===== src/rtl/if_id_queue.sv =====
// rtl/if_id_queue.sv - circular {pc, instruction} FIFO between iFetch and iDecode
module if_id_queue #(
  parameter int WORD      = 64,
  parameter int INSTR_LEN = 32,
  parameter int DEPTH     = 4
) (
  input  logic                       clk,
  input  logic                       reset,
  input  logic                       flush,
  input  logic                       in_valid,
  output logic                       in_ready,
  input  logic [WORD-1:0]            in_pc,
  input  logic [INSTR_LEN-1:0]       in_instr,
  output logic                       out_valid,
  input  logic                       out_ready,
  output logic [WORD-1:0]            out_pc,
  output logic [INSTR_LEN-1:0]       out_instr,
  output logic [$clog2(DEPTH+1)-1:0] count
);

  localparam int PW = $clog2(DEPTH);
  localparam int CW = $clog2(DEPTH+1);
  localparam int EW = WORD + INSTR_LEN;

  logic [EW-1:0] mem_q [DEPTH];
  logic [PW-1:0] rd_ptr_q, rd_ptr_d;
  logic [PW-1:0] wr_ptr_q, wr_ptr_d;
  logic [CW-1:0] count_q, count_d;
  logic          push, pop;
  logic [EW-1:0] head;

  assign in_ready  = (count_q != CW'(DEPTH)) & reset;
  assign out_valid = (count_q != '0);
  assign push      = in_valid & in_ready;
  assign pop       = out_valid & out_ready;
  assign count     = count_q;

  assign head      = mem_q[rd_ptr_q];
  assign out_pc    = out_valid ? head[EW-1:INSTR_LEN] : '0;
  assign out_instr = out_valid ? head[INSTR_LEN-1:0] : '0;

  always_comb begin
    rd_ptr_d = rd_ptr_q;
    wr_ptr_d = wr_ptr_q;
    count_d  = count_q;
    if (flush) begin
      // A taken branch discards everything, including this cycle's push and pop.
      rd_ptr_d = wr_ptr_q;
      count_d  = '0;
    end else begin
      if (push) wr_ptr_d = wr_ptr_q + PW'(1);
      if (pop)  rd_ptr_d = rd_ptr_q + PW'(1);
      if (push && !pop)      count_d = count_q + CW'(1);
      else if (pop && !push) count_d = count_q - CW'(1);
    end
  end

  always_ff @(posedge clk) begin
    if (!reset) begin
      rd_ptr_q <= '0;
      wr_ptr_q <= '0;
      count_q  <= '0;
    end else begin
      rd_ptr_q <= rd_ptr_d;
      wr_ptr_q <= wr_ptr_d;
      count_q  <= count_d;
    end
  end

  // Storage has no reset; contents are only observable through count.
  always_ff @(posedge clk) begin
    if (reset && push && !flush) begin
      mem_q[wr_ptr_q] <= {in_pc, in_instr};
    end
  end

endmodule


===== config.mk =====
export PLATFORM = asap7
export DESIGN_NAME = if_id_queue
export DESIGN_NICKNAME = d
export VERILOG_FILES = /design/src/rtl/if_id_queue.sv
export SDC_FILE = /design/constraint.sdc
export NUM_CORES = 1
export LEC_CHECK = 0
export BUFFER_PORTS_ARGS = -buffer_cell BUFx2_ASAP7_75t_R
export CAP_MARGIN = 40
export CORE_MARGIN = 0.75
export CORE_UTILIZATION = 40
export CORNER = BC
export CTS_BUF_LIST = BUFx8_ASAP7_75t_R
export CTS_CLUSTER_DIAMETER = 50
export CTS_CLUSTER_SIZE = 14
export DETAILED_ROUTE_END_ITERATION = 10
export MAX_ROUTING_LAYER = M5
export PLACE_DENSITY = 0.57
export SETUP_SLACK_MARGIN = 2.0
export SYNTH_ARGS = -nofsm -noshare
export SYNTH_HDL_FRONTEND = slang
export SYNTH_SLANG_ARGS = --single-unit

===== constraint.sdc =====
# times in ps, capacitances in fF
create_clock -name clk -period 203 [get_ports clk]
set_input_delay 40.6 -clock clk [delete_from_list [all_inputs] [get_ports clk]]
set_output_delay 40.6 -clock clk [all_outputs]
set_load 0.5 [all_outputs]

Yosys cells after proc, flatten, opt, wreduce, memory -nomap -nowiden:

Memories as Yosys holds them, arrays and structs flattened. A register that Yosys moved wholly into a read port is not among the register bits.
Index checks and enable logic that the tools add are counted.

* output and inout bits: 101
* memories kept: 1
* memory bits (writable): 384
* logic and storage cells: 36
* register bits after elaboration: 7

* add/subtract/negate cells: 4
* bitwise gates (word level): 5
* muxes and demuxes: 10
* eq/ne operators: 1
* reduce and logical (&&, ||, !) cells: 12

Memories
* mem_q: depth 4, width 96, rd ports 1, clocked after memory_dff 1, wr ports 1, RTL line 25 `logic [EW-1:0] mem_q [DEPTH];`

Operators with widths (count)
* 64-bit two-way mux: 1
* 32-bit two-way mux: 1
* 2-bit two-way mux: 4
* 3-bit two-way mux: 2
* 2-bit by 1-bit adder with 2-bit output (second input constant): 2
* 1-bit logical AND: 4
* 2-bit nonzero test: 2
* 3-bit by 1-bit adder with 3-bit output (second input constant): 1
* 1-bit bitwise AND: 3
* 1-bit logical NOT: 3
* 3-bit inequality test (second input constant): 1
* 3-bit nonzero test: 1
* 3-bit by 1-bit subtractor with 3-bit output (second input constant): 1
* 1-bit two-way mux: 2
* 1-bit NOT: 2
* 2-bit AND reduction: 1
* 2-bit OR reduction: 1

Depth between registers and ports, before layout:

Gate-level depths: netlist (run 1).

* depth in word-level cells: 7
* depth in mapped cells: 8
* mapped depth without buffers: 4

Worst setup path before layout (run 1):

OpenSTA, ideal clock, no wires.

* path type: register to output
* from: reg (tool-made name)
* to: out out_instr[0]
* cell stages (with the launch flop): 6
* data required time: 162.4 ps
* arrival time: 153.5 ps
* path buffers: 2
* setup slack: 8.9 ps
* cells stage by stage: DFFHQNx1 -> INVx1 -> BUFx2 -> BUFx2 -> OA211x2 -> OA21x2

RTL lines
* end: declaration: RTL line 17 `output logic [INSTR_LEN-1:0] out_instr,`

==> results of run 1 <==
## metal layers
metal | global-route usage, % | vias to the layer above | part of all wire, %
M1 | - | 8481 | -
M5 | 2.12 | 0 | 2.5
M7 | - | - | 0
M3 | 22.7 | 1347 | 47
M2 | 27.3 | 12219 | 41
M6 | - | 0 | 0
M4 | 1.94 | 189 | 8.7
## final timing paths
check                                           endpoint  cells after the start  slack [ps]
worst min-delay path            wr_ptr_q[1]$_SDFFE_PN0P_                      4           5
worst min register to register    mem_q[2][94]$_DFFE_PP_                      2          45
worst max-delay path                          out_pc[25]                      6         -82
worst max register to register    mem_q[0][92]$_DFFE_PP_                      5         -28
## layout make-up
cell class / instances / area share [%]
inverter: 395 / 5.44
timing repair buffer: 444 / 13.9
clock buffer: 34 / 1.85
clock inverter: 17 / 0.359
sequential: 393 / 35.8
tap: 243 / 2.21
multi-input combinational: 1290 / 40.5
## layout by cell type (no fill, tap or decap), drive strengths merged, types with 5 or more instances in the layout
cell,instances
BUF,478
INV,411
DFFHQN,393
AO21,293
AND4,290
OA211,197
NAND2,195
OA21,194
OR4,98
AND2,5
AND3,5
## stage by stage
| step | setup slack, ps | TNS, ps | area, um2 |
|---|---|---|---|
| global route | -88.5 | -8825 | 321 |
| finish | -82.1 | -8039 | 321 |
| floorplan | 8.94 | 0 | 280 |
| detailed placement | -8.75 | -297 | 298 |
| CTS | -80.2 | -7365 | 316 |
| global placement | -4.78 | -104 | 298 |
## synthesized netlist by cell type (2+ instances only)
cell type    n
DFFHQNx1   393
INVx1      393
AND4x1     290
BUFx2      211
AO21x1     197
OA211x2    197
NAND2x1    194
OA21x2     194
OR4x1       98
AO21x2      96
BUFx3       24
BUFx4f       7
BUFx6f       5
AND2x2       4
AND3x1       4
XNOR2x2      3
INVx2        2
NAND3x2      2
OR3x1        2
## tightest hold or removal path, stage by stage
cell and delay, ps:
BUFx2 16, INVx2 7, BUFx3 14, AOI21x1 6
## logic make-up after synthesis
group	synth area share, %
compound gates	25.0
buf+inv	13.0
simple gates	21.0
flops	40.9
xor+xnor	0.172
## state kept, by name, summed over array words and instances (netlist names), named ones only
name      count
rd_ptr_q      2
mem_q       384
count         3
wr_ptr_q      2
## power breakdown
| part | switching [uW] | internal (uW) |
|---|---|---|
| Combinational | 521 | 755 |
| Sequential | 232 | 3530 |
| Clock | 1030 | 791 |
| Total | 1780 | 5070 |
## what timing repair did
item / CTS / global route
setup buffers: 3 / 14
setup endpoints to repair: 101 / 170
pin swaps: 6 / 8
hold endpoints to repair: 266 / 0
resized for setup: 58 / 47
cloned: 2 / 12
hold buffers: 96 / 0
==> flow_metrics.py, run 1 <==
metrics = {
    "run_status": {
        "status": "finished with violations",
        "violations": "negative setup slack",
    },
    "sta": {
        "timing.final.ws_setup_ps": -82.1,
        "skew_ps": 5.28,
        "setup-violations-final": 156,
        "worstMarginPinSlew_ps": 166,
        "max_freq_mhz": 3510,
        "hold_ws_ps": 5.32,
        "rsz0062_at_grt": "true",
        "slew_viol_final": 0,
        "period_share_pct": 140,
        "final_hold_viol_count": 0,
        "fin_crit_ps": 285,
        "max_slew_margin_pct": 48.1,
    },
    "clock_network": {
        "root_buffer": "BUFx8",
        "cts_made_buffers": 34,
        "htree_levels": 2,
        "cts_sinks": 393,
        "clock_latency_ps": 66,
        "cts_tree": "built",
        "cts_buffer_depth": 3,
        "cts.clk_slew.worst_paths_ps": 15,
    },
    "yosys": {
        "ys_seq_area_share_pct": 40.9,
        "yosys_warnings": 1,
        "synth_top_area_cell": "DFFHQNx1",
        "synth-seq-cells": 393,
        "yosysUniqueCellTypes": 28,
        "netlist_instances": 2325,
        "synth_top_cell_area_share_pct": 40.9,
        "syn_area_um2": 280,
        "async_flop_share_pct": 0,
        "synth.avg_cell_area_um2": 0.121,
        "ys.flop_type": "DFFHQNx1",
        "synthTopCellsByArea": "DFFHQNx1 41%, AND4x1 11%, OA211x2 8.2%, OA21x2 7.1%, AO21x1 6.1%",
        "synth_fp_nets": 2426,
    },
    "floorplanning": {
        "start_util_pct": 40.5,
        "coreArea_um2": 693,
        "io_pins": 202,
        "die_h_um": 28.0,
        "fp.dieW_um": 28.0,
        "rows": 97,
        "dieArea_um2": 783,
    },
    "placement": {
        "port_buffers": 201,
        "gp_congestion": 0.578,
        "dp_hpwl_mm": 4.54,
        "dp_cells": 2638,
    },
    "setup_path": {
        "r2r-start": "count[0]$_SDFFE_PP0P_",
        "critical_path_buf_inv_count": 3,
        "start_kind": "flip-flop",
        "arrival_ps": 244,
        "worstPathMaxFanout": 21,
        "required_ps": 162,
        "max_stage_delay_ps": 55,
        "crit_type": "reg -> out",
        "crit_chain": "BUFx6f -> BUFx12f -> NAND2x1 -> OA211x2 -> OA21x2 -> BUFx2",
        "critical_path.top_delay_family": "buffers and inverters",
        "cp-end-kind": "output port",
        "slowest_stage": "DFFHQNx3",
    },
    "cells_and_area": {
        "n_antenna_cell": 0,
        "instances_no_fill": 2816,
        "register_area_um2": 115,
        "finalNetCount": 2659,
        "multi_input_area_um2": 130,
        "syn2layout_area_growth_pct": 14.4,
        "fill_cells": 3630,
        "fin_util_pct": 46.3,
        "drive_gt1_share_pct": 38.8,
    },
    "routing": {
        "routedWlPerCell_um": 2.72,
        "drt_wl_total_mm": 7.65,
        "m2Wirelength_mm": 3.16,
        "drtIter0Drc": 527,
        "postRouteAntennaNets": 0,
        "vias_per_cell": 7.90,
        "drc": 0,
        "dr.pass1.iters": 4,
        "num_vias": 22236,
        "dr_wl_m4_um": 668,
        "wl_m3_mm": 3.63,
    },
    "min_path": {
        "hold_start": "reset",
        "holdCritPathClass": "in -> reg",
    },
    "global_routing": {
        "grt_pass1_vias": 20125,
        "grtUsageTotal_pct": 14.5,
        "grt_pass1_wl_mm": 11.3,
        "grt_max_degree": 84,
        "grt-ovfl-total": 0,
    },
    "pwr": {
        "ir_drop_mv": 8.05,
        "cellPowerDensity_nw_per_um2": 21400,
        "power_uw": 6860,
        "leakage_uw": 0.234,
    },
    "flow_run": {
        "cap_violations": 0,
    },
}
Power figures use the tool's default switching activity.
==> run 2, diff against run 1 <==
--- a/config.mk
+++ b/config.mk
@@ -7,7 +7,7 @@
 export LEC_CHECK = 0
 export BUFFER_PORTS_ARGS = -buffer_cell BUFx2_ASAP7_75t_R
 export CAP_MARGIN = 40
-export CORE_MARGIN = 0.75
+export CORE_MARGIN = 1
 export CORE_UTILIZATION = 40
 export CORNER = BC
 export CTS_BUF_LIST = BUFx8_ASAP7_75t_R
==> flow_metrics.py, run 2 (synthesis results as in run 1) <==
metrics = {
    "sta": {
        "max_freq_mhz": 3490,
        "slew_viol_final": 0,
        "fin_tns_setup_ps": -7830,
        "final_hold_viol_count": 0,
        "period_share_pct": 141,
        "max_slew_margin_pct": 63.1,
        "timing.final.ws_setup_ps": -83.5,
        "fin_crit_ps": 286,
        "worstMarginPinSlew_ps": 118,
        "skew_ps": 4.13,
        "setup-violations-final": 264,
        "rsz0062_at_grt": "true",
    },
    "floorplanning": {
        "start_util_pct": 40.6,
        "fp.dieW_um": 28.5,
        "io_pins": 202,
        "dieArea_um2": 811,
        "coreArea_um2": 692,
        "die_h_um": 28.5,
        "rows": 97,
    },
    "setup_path": {
        "r2r_setup_slack_ps": -11,
        "crit_type": "reg -> out",
        "cp-end-kind": "output port",
        "worstPathMaxFanout": 30,
        "arrival_ps": 246,
        "r2r-start": "count[0]$_SDFFE_PP0P_",
        "start_kind": "flip-flop",
        "required_ps": 162,
    },
    "routing": {
        "vias_per_cell": 7.82,
        "m2Wirelength_mm": 3.16,
        "postRouteAntennaNets": 0,
        "num_vias": 22124,
        "routedWlPerCell_um": 2.70,
        "dr_wl_m4_um": 687,
        "drtIter0Drc": 493,
        "wl_m3_mm": 3.58,
        "drc": 0,
        "dr.pass1.iters": 4,
        "drt_wl_total_mm": 7.62,
    },
    "cells_and_area": {
        "stdcell_area_um2": 324,
        "n_antenna_cell": 0,
        "largest_register": "mem_q",
        "largest_reg_flops": 384,
        "drive_gt1_share_pct": 39.7,
        "layout_common_cells": "402 x INVx1, 388 x DFFHQNx1, 289 x AND4x1",
        "layout_commonest_cell": "INVx1",
        "finalNetCount": 2671,
        "syn2layout_area_growth_pct": 15.6,
        "fin_util_pct": 46.9,
    },
    "global_routing": {
        "grt_max_degree": 139,
        "grt_pass1_vias": 19949,
        "grt_pass1_wl_mm": 11.2,
        "grtUsageTotal_pct": 14.1,
        "grt-ovfl-total": 0,
    },
    "pwr": {
        "ir_drop_mv": 8.17,
        "cellPowerDensity_nw_per_um2": 21200,
        "leakage_uw": 0.238,
    },
    "clock_network": {
        "htree_levels": 2,
        "cts.clk_slew.worst_paths_ps": 15,
        "root_buffer": "BUFx8",
        "clock_latency_ps": 64,
        "cts_tree": "built",
        "cts_sinks": 393,
        "cts_buffer_depth": 3,
        "cts_made_buffers": 34,
    },
    "run_status": {
        "status": "finished with violations",
        "violations": "negative setup slack",
    },
    "placement": {
        "port_buffers": 201,
        "placed_area_um2": 300,
        "gp_congestion": 0.590,
        "place_ws_ps": -7.35,
        "dp_hpwl_mm": 4.56,
    },
    "min_path": {
        "holdCritPathClass": "in -> reg",
        "hold_start": "reset",
    },
    "flow_run": {
        "cap_violations": 0,
    },
}
[run 2: cell types whose count changed in the layout (fill, tap and decap cells not counted), sizes merged]
cell  delta
AND3     +1
BUF     +11
[run 2: timing repair]
item	CTS	global route
cloned	4	9
resized for setup	99	58
setup buffers	13	10
hold endpoints to repair	269	0
endpoints found under the setup margin	101	397
hold buffers	95	0
pin swaps	9	20
[run 2: routing by layer]
metal | GRT usage, % | part of all wire [%] | up-vias
M1 | - | - | 8507
M2 | 26.7 | 41 | 12157
M7 | - | 0 | -
M5 | 2.07 | 2.6 | 0
M3 | 21.7 | 47 | 1293
M4 | 2.27 | 9.0 | 167
M6 | - | 0 | 0
[run 2: final cells by class]
type,count,area (um2)
Sequential cell,393,115
Timing Repair Buffer,455,46.9
Inverter,395,17.5
Clock buffer,34,5.95
Tap cell,243,7.09
Clock inverter,17,1.15
Fill cell,3600,367
Multi-Input combinational cell,1291,131
[run 2: power by group]
group          internal [uW]  switching (uW)
clock network            791            1020
logic                    773             522
registers               3530             242
[run 2: final timing paths]
path / to / depth (start not counted)
setup reg to reg: mem_q[0][22]$_DFFE_PP_ / 7
setup / recovery: out_pc[6] / 5
hold reg to reg: mem_q[2][85]$_DFFE_PP_ / 2
hold / removal: wr_ptr_q[1]$_SDFFE_PN0P_ / 4
[run 2: critical path: stages (launching register included)]
cell and delay, ps:
DFFHQNx3 61, BUFx12f 22, BUFx12f 16, OA211x2 33
OA21x2 17, BUFx2 13
[run 2: per-stage QoR]
step / power (uW) / std cells / hold WS, ps
6_report: 6870 / 2828 / 6.06
3_5_place_dp: 5070 / 2648 / 44.6
4_1_cts: 6870 / 2810 / 0.152
2_1_floorplan: 4850 / 2325 / 42.3
3_3_place_gp: 5060 / 2648 / 44.5
5_1_grt: 7060 / 2828 / 0.814
==> run 3, diff against run 2 <==
--- a/config.mk
+++ b/config.mk
@@ -12,7 +12,6 @@
 export CORNER = BC
 export CTS_BUF_LIST = BUFx8_ASAP7_75t_R
 export CTS_CLUSTER_DIAMETER = 50
-export CTS_CLUSTER_SIZE = 14
 export DETAILED_ROUTE_END_ITERATION = 10
 export MAX_ROUTING_LAYER = M5
 export PLACE_DENSITY = 0.57
==> constraint.sdc (replaced) <==
# times in ps, capacitances in fF
create_clock -name clk -period 307 [get_ports clk]
set_input_delay 61.4 -clock clk [delete_from_list [all_inputs] [get_ports clk]]
set_output_delay 61.4 -clock clk [all_outputs]
set_load 0.5 [all_outputs]
==> flow_metrics.py, run 3 (synthesis results as in run 1) <==
metrics = {
    "setup_path": {
        "max_stage_delay_ps": 51,
        "required_ps": 246,
        "arrival_ps": 250,
        "cp-end-kind": "output port",
        "worstPathMaxFanout": 45,
        "critical_path_buf_inv_count": 3,
        "critical_path.top_delay_family": "buffers and inverters",
        "crit_type": "reg -> out",
        "start_kind": "flip-flop",
        "slowest_stage": "DFFHQNx3",
        "crit_chain": "BUFx6f -> BUFx16f -> OA211x2 -> OA21x2 -> BUFx2",
        "r2r-start": "count[0]$_SDFFE_PP0P_",
    },
    "clock_network": {
        "cts_buffer_depth": 3,
        "cts_sinks": 393,
        "cts.clk_slew.worst_paths_ps": 12,
        "clock_latency_ps": 67,
        "root_buffer": "BUFx8",
        "htree_levels": 2,
        "cts_tree": "built",
        "cts_made_buffers": 48,
    },
    "floorplanning": {
        "fp.dieW_um": 28.5,
        "die_h_um": 28.5,
        "io_pins": 202,
        "dieArea_um2": 811,
        "rows": 97,
        "start_util_pct": 40.6,
        "coreArea_um2": 692,
    },
    "routing": {
        "drtIter0Drc": 536,
        "num_vias": 21622,
        "drc": 0,
        "drt_wl_total_mm": 7.51,
        "postRouteAntennaNets": 0,
        "dr.pass1.iters": 4,
        "vias_per_cell": 8.10,
        "routedWlPerCell_um": 2.81,
    },
    "cells_and_area": {
        "multi_input_area_um2": 130,
        "finalNetCount": 2501,
        "register_area_um2": 115,
        "drive_gt1_share_pct": 35.1,
        "fill_cells": 3577,
        "instances_no_fill": 2669,
        "n_antenna_cell": 0,
        "largest_reg_flops": 384,
        "layout_common_cells": "410 x INVx1, 387 x DFFHQNx1, 289 x AND4x1",
        "layout_commonest_cell": "INVx1",
        "largest_register": "mem_q",
        "syn2layout_area_growth_pct": 9.19,
    },
    "global_routing": {
        "grtUsageTotal_pct": 14.0,
        "grt_pass1_vias": 19780,
        "grt_pass1_wl_mm": 11.1,
        "grt_max_degree": 128,
        "grt-ovfl-total": 0,
    },
    "placement": {
        "port_buffers": 201,
        "place_ws_ps": 47.6,
        "dp_hpwl_mm": 4.02,
        "dp_cells": 2578,
        "gp_congestion": 0.581,
    },
    "sta": {
        "max_slew_margin_pct": 26.2,
        "slew_viol_final": 0,
        "period_share_pct": 101,
        "fin_tns_setup_ps": -21.4,
        "rsz0062_at_grt": "true",
        "timing.final.ws_setup_ps": -4.00,
        "max_freq_mhz": 3220,
        "fin_crit_ps": 311,
        "hold_ws_ps": 18.9,
        "skew_ps": 4.96,
        "setup-violations-final": 9,
        "final_hold_viol_count": 0,
        "worstMarginPinSlew_ps": 236,
    },
    "run_status": {
        "status": "finished with violations",
        "violations": "negative setup slack",
    },
    "min_path": {
        "holdCritPathClass": "in -> reg",
        "hold_start": "flush",
    },
    "pwr": {
        "leakage_uw": 0.211,
        "ir_drop_mv": 3.86,
        "cellPowerDensity_nw_per_um2": 15900,
    },
    "flow_run": {
        "cap_violations": 0,
    },
}
run 3: cell types whose count changed in the layout (fill, tap and decap cells not counted), sizes merged:
cell,before,now
INV,411,414
AND3,6,5
BUF,489,329
CKINVDC,1,0
run 3: power breakdown:
part	internal (uW)	switching [uW]	total (uW)
clock network	848	709	1560
registers	2340	156	2500
logic	471	333	804
total	3660	1200	4860
run 3: timing repair:
item | CTS | global route
hold buffers | 0 | 0
gates cloned | 0 | 3
setup buffers | 5 | 8
gates resized for setup | 7 | 36
pin swaps | 3 | 46
endpoints found under the hold margin | 0 | 0
setup endpoints to repair | 97 | 92
run 3: per-stage QoR:
stage | instance area, um2 | utilization, % | total power [uW]
final | 306 | 44.3 | 4860
after global routing | 306 | 44.3 | 4990
after CTS | 303 | 43.8 | 4860
after detailed placement | 291 | 42.1 | 3340
after global placement | 291 | 42.0 | 3330
after floorplan | 280 | - | 3210
run 3: worst paths after layout:
path                                                 end  slack [ps]  depth (start not counted)
worst min-delay path            rd_ptr_q[0]$_SDFFE_PN0P_          19                          2
worst min register to register    mem_q[2][89]$_DFFE_PP_          45                          2
worst max-delay path                          out_pc[48]          -4                          5
worst max register to register    mem_q[3][14]$_DFFE_PP_          55                          6
run 3: per-layer routing:
| metal | up-vias | GRT usage (%) | wire [um] |
|---|---|---|---|
| M7 | - | - | 0 |
| M6 | 0 | - | 0 |
| M5 | 0 | 2.30 | 242 |
| M4 | 204 | 2.68 | 713 |
| M3 | 1308 | 21.6 | 3510 |
| M2 | 11934 | 26.1 | 3050 |
| M1 | 8176 | - | - |
run 3: layout make-up:
cell class,count,share of cell area [%]
Timing Repair Buffer,272,8.46
Sequential cell,393,37.5
Clock buffer,57,3.26
Multi-Input combinational cell,1290,42.6
Inverter,395,5.66
Tap cell,243,2.31
Clock inverter,19,0.276
